File: src/rtl/cpu_controller.sv
// Simple RISC Machine controller: instruction register, decoder and Moore FSM driving the datapath.
// One micro-step per clock; load/s are honoured only while idle in WAIT (w=1), ignored otherwise.
module cpu_controller (
    input  logic        clk,
    input  logic        rst_n,
    input  logic [15:0] in,
    input  logic        load,
    input  logic        s,
    output logic        w,
    output logic [1:0]  vsel,
    output logic [2:0]  writenum,
    output logic [2:0]  readnum,
    output logic        write,
    output logic        loada,
    output logic        loadb,
    output logic        loadc,
    output logic        loads,
    output logic        asel,
    output logic        bsel,
    output logic [1:0]  shift,
    output logic [1:0]  ALUop,
    output logic [15:0] sximm8,
    output logic [15:0] sximm5
);

    typedef enum logic [2:0] {
        S_WAIT   = 3'd0,
        S_DECODE = 3'd1,
        S_MOVIMM = 3'd2,
        S_GETA   = 3'd3,
        S_GETB   = 3'd4,
        S_ALU    = 3'd5,
        S_WRITE  = 3'd6
    } state_t;

    state_t      state;
    state_t      state_nxt;
    logic [15:0] ir;

    logic [2:0]  opcode;
    logic [1:0]  op;
    logic [2:0]  rn;
    logic [2:0]  rd;
    logic [2:0]  rm;
    logic        is_movimm;
    logic        is_movreg;
    logic        is_mvn;
    logic        is_cmp;
    logic        is_alu3;

    assign opcode = ir[15:13];
    assign op     = ir[12:11];
    assign rn     = ir[10:8];
    assign rd     = ir[7:5];
    assign rm     = ir[2:0];

    assign is_movimm = (opcode == 3'b110) && (op == 2'b10);
    assign is_movreg = (opcode == 3'b110) && (op == 2'b00);
    assign is_mvn    = (opcode == 3'b101) && (op == 2'b11);
    assign is_cmp    = (opcode == 3'b101) && (op == 2'b01);
    assign is_alu3   = (opcode == 3'b101) && (op != 2'b11);

    assign shift  = ir[4:3];
    assign sximm8 = {{8{ir[7]}}, ir[7:0]};
    assign sximm5 = {{11{ir[4]}}, ir[4:0]};

    // IR only changes while idle, so a running instruction always sees a stable word.
    always_ff @(posedge clk or negedge rst_n) begin
        if (!rst_n) begin
            ir <= 16'h0000;
        end else if (state == S_WAIT && load) begin
            ir <= in;
        end
    end

    always_ff @(posedge clk or negedge rst_n) begin
        if (!rst_n) begin
            state <= S_WAIT;
        end else begin
            state <= state_nxt;
        end
    end

    always_comb begin
        state_nxt = state;
        w         = 1'b0;
        vsel      = 2'b00;
        writenum  = 3'b000;
        readnum   = 3'b000;
        write     = 1'b0;
        loada     = 1'b0;
        loadb     = 1'b0;
        loadc     = 1'b0;
        loads     = 1'b0;
        asel      = 1'b0;
        bsel      = 1'b0;
        ALUop     = 2'b00;

        case (state)
            S_WAIT: begin
                w = 1'b1;
                if (s) begin
                    state_nxt = S_DECODE;
                end
            end
            S_DECODE: begin
                if (is_movimm) begin
                    state_nxt = S_MOVIMM;
                end else if (is_movreg || is_mvn) begin
                    state_nxt = S_GETB;
                end else if (is_alu3) begin
                    state_nxt = S_GETA;
                end else begin
                    state_nxt = S_WAIT;
                end
            end
            S_MOVIMM: begin
                writenum  = rn;
                vsel      = 2'b10;
                write     = 1'b1;
                state_nxt = S_WAIT;
            end
            S_GETA: begin
                readnum   = rn;
                loada     = 1'b1;
                state_nxt = S_GETB;
            end
            S_GETB: begin
                readnum   = rm;
                loadb     = 1'b1;
                state_nxt = S_ALU;
            end
            S_ALU: begin
                // MOV-reg reuses the adder with A forced to zero.
                ALUop = is_movreg ? 2'b00 : op;
                asel  = is_movreg || is_mvn;
                if (is_cmp) begin
                    loads     = 1'b1;
                    state_nxt = S_WAIT;
                end else begin
                    loadc     = 1'b1;
                    state_nxt = S_WRITE;
                end
            end
            S_WRITE: begin
                writenum  = rd;
                vsel      = 2'b00;
                write     = 1'b1;
                state_nxt = S_WAIT;
            end
            default: begin
                state_nxt = S_WAIT;
            end
        endcase
    end

endmodule

File: config.mk
export PLATFORM = asap7
export DESIGN_NAME = cpu_controller
export DESIGN_NICKNAME = d
export VERILOG_FILES = /design/src/rtl/cpu_controller.sv
export SDC_FILE = /design/constraint.sdc
export NUM_CORES = 1
export LEC_CHECK = 0
export ABC_CLOCK_PERIOD_IN_PS = 400
export BUFFER_PORTS_ARGS = -buffer_cell BUFx2_ASAP7_75t_R
export CAP_MARGIN = 20
export CORE_ASPECT_RATIO = 0.5
export CORE_UTILIZATION = 53
export CORNER = BC
export CTS_BUF_LIST = BUFx2_ASAP7_75t_R
export CTS_CLUSTER_DIAMETER = 5
export CTS_CLUSTER_SIZE = 25
export DETAILED_ROUTE_END_ITERATION = 6
export PLACE_DENSITY = 0.94
export RECOVER_POWER = 50
export SLEW_MARGIN = 20
export SYNTH_ARGS = -nofsm -noshare
export SYNTH_HDL_FRONTEND = slang
export SYNTH_SLANG_ARGS = --single-unit
File: constraint.sdc
# times in ps, capacitances in fF
create_clock -name clk -period 400 [get_ports clk]
set_input_delay 120 -clock clk [delete_from_list [all_inputs] [get_ports clk]]
set_output_delay 120 -clock clk [all_outputs]
set_load 10 [all_outputs]
# Yosys cells after proc, flatten, opt, wreduce, memory -nomap -nowiden
# Cells that the tools add are included.
# op_classes
shift	0
n_mux	20
magnitude_cmp	0
bitwise	0
multipliers	0
n_addsub	0
eq_ne	13
n_div	0
reduce_logical	10
# op_table
operator	n
$eq A3 B3 Y1 const B	5
$pmux W3 S5	1
$mux W3	4
$pmux W3 S2	2
$mux W1	9
$mux W2	4
$eq A3 B2 Y1 const B	2
$logic_and A1 B1 Y1	6
$eq A2 B2 Y1 const B	2
$ne A2 B2 Y1 const B	2
$eq A3 B1 Y1 const B	1
$logic_not A3 Y1	1
$eq A2 B1 Y1 const B	1
$logic_not A2 Y1	1
$reduce_or A2 Y1	1
$logic_or A1 B1 Y1	1
# totals
elab_cells	45
reg_bits	19
mem_bits_rw	0
mem_bits_ro	0
latch_bits	0
input_bits	20
memories	0

# Logic depth before layout (Yosys ltp)
# Gate-level depths: netlist of run 1.
# logic_depth
ltp_word	6
mapped_depth	6

# Worst setup path before layout of run 1
# No wires, ideal clock.
# synth_path
path_kind	register to output
start	register state[1]
end	output port writenum[0]
path_buffers	0
arrival_time_ps	149.7
setup_slack_ps	130.3
path_stages_with_launch	4
cell_sequence	DFFASRHQNx1 INVx1 AND2x2 OA211x2
# synth_via
elab_chain_cells	2
word_cells_on_any_way	3
cone_classes	eq/ne (2); mux (1)
# synth_lines
element	line	text
start, declared	36	state_t state;
start signal, assigned	80	state <= state_nxt;
$eq A3 B3 Y1 or $eq A3 B2 Y1 (tied branches)	99	case (state)
$pmux W3 S2 (*)	99	
end, declared	11	output logic [2:0] writenum,
# Mark *: on every way between the ends. The rest lies on a longest branch, timed or not.

# Worst setup path in the final report of run 1
# layout_path
start	register state[2]
end	output port readnum[0]
# layout_via
elab_chain_cells	2
word_cells_on_any_way	3
cone_classes	eq/ne (2); mux (1)
# layout_lines
element	line	text
$eq A3 B3 Y1 or $eq A3 B2 Y1 (tied branches)	99	
$pmux W3 S2 (*)	99	
end, declared	12	output logic [2:0] readnum,
# Marks and branches as above.

==> impl_metrics.ini, run 1 <==
[floorplan]
die_w_um = 10.43
start_util_pct = 55.61
die_area_sq_um = 64.87
top_level_ports = 72
die_y_um = 6.217
core-area_sq_um = 33.90
rows = 15

[pwr]
ir_drop_mv = 8.875
cellPowerDensity_nw_per_um2 = 33320
p_leak_uw = 0.01069
power.total_uw = 749.2

[cts]
cts_resized = 0
cts_sinks = 19
cts_buffers = 3
cts_tree = done
root_buffer = BUFx2
clockBufferDepth = 2
h-tree-depth = 1
clock_latency_ps = 34
path_clk_slew_ps = 22
cts_hold_buf = 0
postCtsSetupBuffers = 0

[status]
outcome = finished clean

[grt]
grt_pass1_vias = 1347
gr-usage-all-layers_pct = 6.694
grt-ovfl-total = 0
grt_pass1_wl_um = 571
grt_max_degree = 33

[placed_design]
dp_hpwl_um = 309.4
gp_congestion = 0.4918
dp.cells = 230
port_buffers = 69

[drt]
drc = 0
vias_per_cell = 5.949
wl_per_cell_um = 1.547
ant_nets = 0
routed-via-count = 1392
wirelength_um = 362
drt_iter0_markers = 11
firstDrtPassIters = 2

[setup_path]
reg2reg_from = state[2]$_DFFE_PN0P_
cp.required_ps = 280
r2r_slack_ps = 180
cp-end-kind = primary output
critPathLaunchType = register
arrival_ps = 223
critPathMaxFanout = 16
r2r-end = ir[5]$_DFFE_PN0P_
crit_type = reg2out
reg2reg_depth = 4

[sta]
hold_slack_ps = 54.82
finClkSkew_ps = 3.482
finalHoldViolations = 0
drv_slew = 0
rsz0062_at_grt = false
setup_violations = 0
min_period_ps = 343.4
fin_crit_sh_pct = 85.84
setup_tns_ps = 0
relSlewSlack_pct = 68.04
worst_pin_slew_ps = 102.3
fmax_mhz = 2912

[job]
drv_cap = 0

[yosys]
synth_top_flop_cell = DFFASRHQNx1
yosys-top-cells-area = DFFASRHQNx1 38%, BUFx2 14%, NOR2x1 8.4%
synth_top_area_share_pct = 38.21
ys.warnings.count = 1
ys_ff_latch = 19
avgSynthCellArea_sq_um = 0.1232
synth_largest_area_cell = DFFASRHQNx1
synth_area_sq_um = 18.85
synth.top_cells.by_count = 37 x BUFx2, 19 x DFFASRHQNx1, 18 x INVx1, 18 x NOR2x1, 14 x AO21x2
yosysUniqueCellTypes = 27
seq_area_frac_synth_pct = 38.21
yosysMostFrequentCell = BUFx2
async_reset_ff_share_pct = 100.0
synth_cells = 153

[worst_hold_path]
hold_depth = 2
hp-class = reg2reg
whs_endpoint = ir[4]$_DFFE_PN0P_
worstHoldStart = ir[4]$_DFFE_PN0P_

[layout]
area_delta_synth_final_pct = 19.26
fin_util_pct = 66.32
drive_above_1_share_pct = 50.49
final-instance-count-excl-fill = 234
fin_nets = 225
antennaDiodeCount = 0
layout make-up:
type                    count  area, sq um
multi-input cells          73        7.377
inverters                  18       0.7873
repair buffers             69        5.030
tie cells                  21       0.9185
well taps                  30       0.8748
flip-flops and latches     19        7.203
fillers                   177        11.42
clock buffers               4       0.2916
worst max path at each step:
stage               slack, ps           to  cells past startpoint                 start
global placement          102   readnum[0]                      4  state[2]$_DFFE_PN0P_
finish                     57   readnum[0]                      4  state[2]$_DFFE_PN0P_
CTS                        58   readnum[0]                      4  state[2]$_DFFE_PN0P_
detailed placement         97   readnum[0]                      4  state[2]$_DFFE_PN0P_
global route               50   readnum[0]                      4  state[2]$_DFFE_PN0P_
floorplan                 130  writenum[0]                      3  state[1]$_DFFE_PN0P_
report_power, final:
group          internal [uW]  switching [uW]  leakage, uW
Combinational            160             381      0.00837
Sequential               119            53.5      0.00215
Clock                   13.4            21.6     0.000174
Total                    293             456       0.0107
critical path, stage by stage (launching register included):
cell,delay (ps)
DFFASRHQNx1,83
INVx1,25
OR3x1,36
OAI22x1,13
BUFx2,29
kinds of logic (layout without fill, tap and decap cells):
| group | Yosys count | in the layout | synth area share (%) |
|---|---|---|---|
| other | 2 | 21 | 0.4640 |
| and+or+nand+nor | 42 | 42 | 21.04 |
| DFF | 19 | 19 | 38.21 |
| buffers and inverters | 59 | 91 | 21.89 |
| AOI/OAI and AO/OA | 31 | 31 | 18.41 |
per-stage QoR:
| stage | worst slack (ps) | cell area [sq um] |
|---|---|---|
| floorplan | 130.3 | 19.68 |
| detailed placement | 97.28 | 22.25 |
| CTS | 58.46 | 22.54 |
| global route | 49.58 | 22.48 |
| global placement | 102.1 | 22.25 |
| finish | 56.64 | 22.48 |
cells in the final DEF, fill, tap and decap left out, types with 3 or more instances in the layout:
master and count:
AND3x1 6, NOR2x1 18, AO21x1 3, OAI22x1 3, NAND2x1 3, OR3x1 3
INVx1 18, AO21x2 14, BUFx2 73, AND2x2 6, OA21x2 4, OA211x2 3
TIEHIx1 19, DFFASRHQNx1 19
routing by layer:
| metal | global-route usage, % | vias up | wire length, um |
|---|---|---|---|
| M1 | - | 541 | - |
| M2 | 13.23 | 713 | 131 |
| M3 | 14.08 | 100 | 163 |
| M4 | 2.280 | 38 | 33 |
| M5 | 3.329 | 0 | 33 |
| M6 | 0 | 0 | 0 |
| M7 | 0 | - | 0 |
registers in the layout, summed over array words and instances (netlist names):
| register | flops |
|---|---|
| ir | 16 |
| state | 3 |
Note: power is estimated with default switching activity, not from simulation.
==> run 2: changes to the inputs <==
- CELL_PAD_IN_SITES_DETAIL_PLACEMENT: not set -> 0
- CELL_PAD_IN_SITES_GLOBAL_PLACEMENT: not set -> 1
- CORE_UTILIZATION: 53 -> 39
==> impl_metrics.ini, run 2 (same netlist as run 1, synthesis figures left out) <==
[layout]
multi_input_area_sq_um = 7.377
seq_area_sq_um = 7.203
n_fill_cell = 246
fin_util_pct = 50.37
final_cell_mix = 73 x BUFx2, 19 x DFFASRHQNx1, 19 x TIEHIx1
area_delta_synth_final_pct = 19.88
top_regs = ir x16, state x3
final_common_cell = BUFx2
fin_nets = 225
largest_register_ffs = 16
antennaDiodeCount = 0
top_register = ir
drive_above_1_share_pct = 50.49

[sta]
worst_pin_slew_ps = 103.9
setup_slack_ps = 54.88
finClkSkew_ps = 2.454
min_period_ps = 345.1
drv_slew = 0
setup_violations = 0
fmax_mhz = 2898
setup_tns_ps = 0
finalHoldViolations = 0
fin_crit_sh_pct = 86.28
rsz0062_at_grt = false
hold_slack_ps = 55.05
relSlewSlack_pct = 67.54

[pwr]
p_leak_uw = 0.01069
power.total_uw = 748.6
ir_drop_mv = 11.11
cellPowerDensity_nw_per_um2 = 33120

[floorplan]
die_w_um = 11.83
die_area_sq_um = 81.83
rows = 17
core-area_sq_um = 44.86
die_y_um = 6.916
start_util_pct = 42.02
top_level_ports = 72

[grt]
gr-usage-all-layers_pct = 5.408
grt_pass1_wl_um = 577
grt_max_degree = 33
grt_pass1_vias = 1310
grt-ovfl-total = 0

[cts]
cts_hold_buf = 0
clock_latency_ps = 33
cts_sinks = 19
clockBufferDepth = 2
cts_resized = 0
postCtsSetupBuffers = 0
root_buffer = BUFx2
cts_tree = done
h-tree-depth = 1
path_clk_slew_ps = 23
cts_buffers = 3

[setup_path]
critPathMaxFanout = 16
arrival_ps = 225
crit_family = flip-flops
cp-end-kind = primary output
r2r_slack_ps = 179
crit_type = reg2out
slowest_stage = DFFASRHQNx1
crit_path_max_incr_delay_ps = 84
path_cells = INVx1 > OR3x1 > OAI22x1 > BUFx2
worst-path-buf-inv = 2
critPathLaunchType = register
cp.required_ps = 280

[placed_design]
port_buffers = 69
dp_hpwl_um = 308.7
gp_congestion = 0.4870
pre_cts_slack_ps = 97.61

[worst_hold_path]
hp-class = reg2reg

[drt]
wl_m2_um = 133
routed-via-count = 1405
wl_per_cell_um = 1.571
drt_iter0_markers = 27
vias_per_cell = 5.903
wirelength_um = 374
routed-wl-m4_um = 47
wl_m3_um = 160
drc = 0
firstDrtPassIters = 2
ant_nets = 0

[job]
drv_cap = 0

[status]
outcome = finished clean
[run 2: cell counts in the layout (fill, tap and decap cells not counted)]
Identical to the previous run, type by type.
[run 2: per-stage QoR]
| step | cells | instance area, sq um |
|---|---|---|
| after detailed placement | 234 | 22.37 |
| after global routing | 238 | 22.60 |
| after floorplan | 172 | 19.68 |
| after global placement | 234 | 22.37 |
| final | 238 | 22.60 |
| after CTS | 238 | 22.66 |
[run 2: layer usage]
layer | share of wire, % | vias up | track usage, %
M1 | - | 541 | -
M2 | 36 | 730 | 10.94
M3 | 43 | 95 | 10.04
M4 | 13 | 39 | 2.743
M5 | 8.6 | 0 | 3.044
M6 | 0 | 0 | 0
M7 | 0 | - | 0
[run 2: final timing paths]
kind,end,from,cells past startpoint
setup / recovery,readnum[1],state[2]$_DFFE_PN0P_,4
hold / removal,ir[5]$_DFFE_PN0P_,ir[5]$_DFFE_PN0P_,2
setup reg to reg,ir[3]$_DFFE_PN0P_,state[2]$_DFFE_PN0P_,4
hold reg to reg,ir[5]$_DFFE_PN0P_,ir[5]$_DFFE_PN0P_,2
max in group asynchronous,state[0]$_DFFE_PN0P_,rst_n,1
min in group asynchronous,ir[11]$_DFFE_PN0P_,rst_n,1
[run 2: final cells by class]
type                    count  share of cell area, %
clock buffers               4                  1.290
inverters                  18                  3.484
multi-input cells          73                  32.65
flip-flops and latches     19                  31.87
well taps                  34                  4.387
tie cells                  21                  4.065
repair buffers             69                  22.26
[run 2: power by group]
group | total [uW] | switching (uW) | leakage [uW] | internal, uW
Clock | 35.0 | 21.6 | 0.000174 | 13.4
Sequential | 172 | 52.9 | 0.00215 | 119
Combinational | 541 | 381 | 0.00837 | 160
[run 2: tightest hold or removal path: stages, from the launching register on]
cell and delay [ps]:
DFFASRHQNx1 45, NOR2x1 10, AO21x2 15
==> run 3: changes to the inputs <==
- CORE_UTILIZATION: 39 -> 38
- CTS_BUF_LIST: BUFx2_ASAP7_75t_R -> not set
- PLACE_DENSITY: 0.94 -> 0.92
- SETUP_SLACK_MARGIN: not set -> 50.0
==> impl_metrics.ini, run 3 (same netlist as run 1, synthesis figures left out) <==
[cts]
cts_buffers = 3
cts_sinks = 19
path_clk_slew_ps = 24
cts_resized = 0
h-tree-depth = 1
clockBufferDepth = 2
clock_latency_ps = 33
root_buffer = BUFx2
cts_hold_buf = 0
cts_tree = done

[sta]
fin_crit_sh_pct = 79.93
rsz0062_at_grt = false
min_period_ps = 319.7
finClkSkew_ps = 2.905
hold_slack_ps = 54.93
setup_tns_ps = 0
setup_violations = 0
drv_slew = 0
worst_pin_slew_ps = 105.1
relSlewSlack_pct = 67.14
fmax_mhz = 3128
finalHoldViolations = 0

[placed_design]
dp_hpwl_um = 304
gp_congestion = 0.4963
post_dp_cell_area_sq_um = 22.42
port_buffers = 69

[grt]
grt_pass1_vias = 1310
grt-ovfl-total = 0
grt_max_degree = 33
grt_pass1_wl_um = 583
gr-usage-all-layers_pct = 5.350

[layout]
drive_above_1_share_pct = 51.21
antennaDiodeCount = 0
largest_register_ffs = 16
fin_util_pct = 47.84
n_fill_cell = 267
fin_nets = 228
top_register = ir
final_cell_mix = 73 x BUFx2, 19 x DFFASRHQNx1, 19 x TIEHIx1
area_delta_synth_final_pct = 21.89
final_common_cell = BUFx2
top_regs = ir x16, state x3
finalInstanceArea_sq_um = 22.98

[setup_path]
arrival_ps = 200
crit_type = reg2out
cp-end-kind = primary output
cp.required_ps = 280
critPathMaxFanout = 9
critPathLaunchType = register

[drt]
routed-via-count = 1394
drc = 0
firstDrtPassIters = 2
wirelength_um = 374
wl_per_cell_um = 1.539
drt_iter0_markers = 28
ant_nets = 0
vias_per_cell = 5.737

[worst_hold_path]
hp-class = reg2reg

[floorplan]
start_util_pct = 39.25
top_level_ports = 72
die_w_um = 11.96
die_y_um = 6.980
core-area_sq_um = 48.03
rows = 18
die_area_sq_um = 83.48

[pwr]
cellPowerDensity_nw_per_um2 = 32920
pwr-share-comb_pct = 73.6
power.internal_uw = 300.3
p_switching_uw = 456.2
p_sw_share_pct = 60.30
ir_drop_mv = 13.68
p_clk_share_pct = 4.6
p_leak_uw = 0.01126
power.total_uw = 756.5
seqPwrFrac_pct = 21.7

[job]
drv_cap = 0

[status]
outcome = finished clean
-- run 3: path summary, 6_finish.rpt --
| kind | end | depth (start not counted) | slack (ps) | startpoint |
|---|---|---|---|---|
| max | ALUop[0] | 4 | 80 | state[0]$_DFFE_PN0P_ |
| min | ir[3]$_DFFE_PN0P_ | 2 | 55 | ir[3]$_DFFE_PN0P_ |
| max reg2reg | ir[15]$_DFFE_PN0P_ | 3 | 205 | state[0]$_DFFE_PN0P_ |
| min reg2reg | ir[3]$_DFFE_PN0P_ | 2 | 55 | ir[3]$_DFFE_PN0P_ |
| max in group asynchronous | ir[0]$_DFFE_PN0P_ | 1 | 294 | rst_n |
| min in group asynchronous | ir[5]$_DFFE_PN0P_ | 1 | 91 | rst_n |
-- run 3: timing repair --
action / 4_1_cts / 5_1_grt
setup buffers: 0 / 3
endpoints found under the setup margin: 0 / 3
endpoints found under the hold margin: 0 / 0
-- run 3: metal layers --
metal	GRT usage [%]	vias up	routed length (um)
M1	-	547	-
M2	11.10	715	133
M3	10.02	94	159
M4	2.473	38	49
M5	2.917	0	31
M6	0	0	0
M7	0	-	0
-- run 3: worst max-delay path, stage by stage (launching register included) --
cell	delay (ps)
DFFASRHQNx1	66
INVx1	24
AND3x1	31
AND2x2	19
BUFx2	25
-- run 3: layout make-up --
class | count | area, sq um | share of cell area (%)
repair buffers | 72 | 5.351 | 23.29
clock buffers | 4 | 0.2916 | 1.269
well taps | 36 | 1.050 | 4.569
inverters | 18 | 0.7873 | 3.426
multi-input cells | 73 | 7.377 | 32.11
flip-flops and latches | 19 | 7.203 | 31.35
tie cells | 21 | 0.9185 | 3.997
-- run 3: power groups by stage --
stage	Clock [uW]	Sequential, uW	Combinational [uW]
after floorplan	0	160	537
after global routing	37.6	168	572
after global placement	0	174	540
after CTS	35.6	173	544
final	34.9	164	557
after detailed placement	0	175	544
-- run 3: per-stage QoR --
step / setup slack, ps / instances
final: 80.27 / 243
after CTS: 56.83 / 240
after global routing: 73.39 / 243
after global placement: 101.5 / 236
after floorplan: 130.3 / 172
after detailed placement: 96.68 / 236
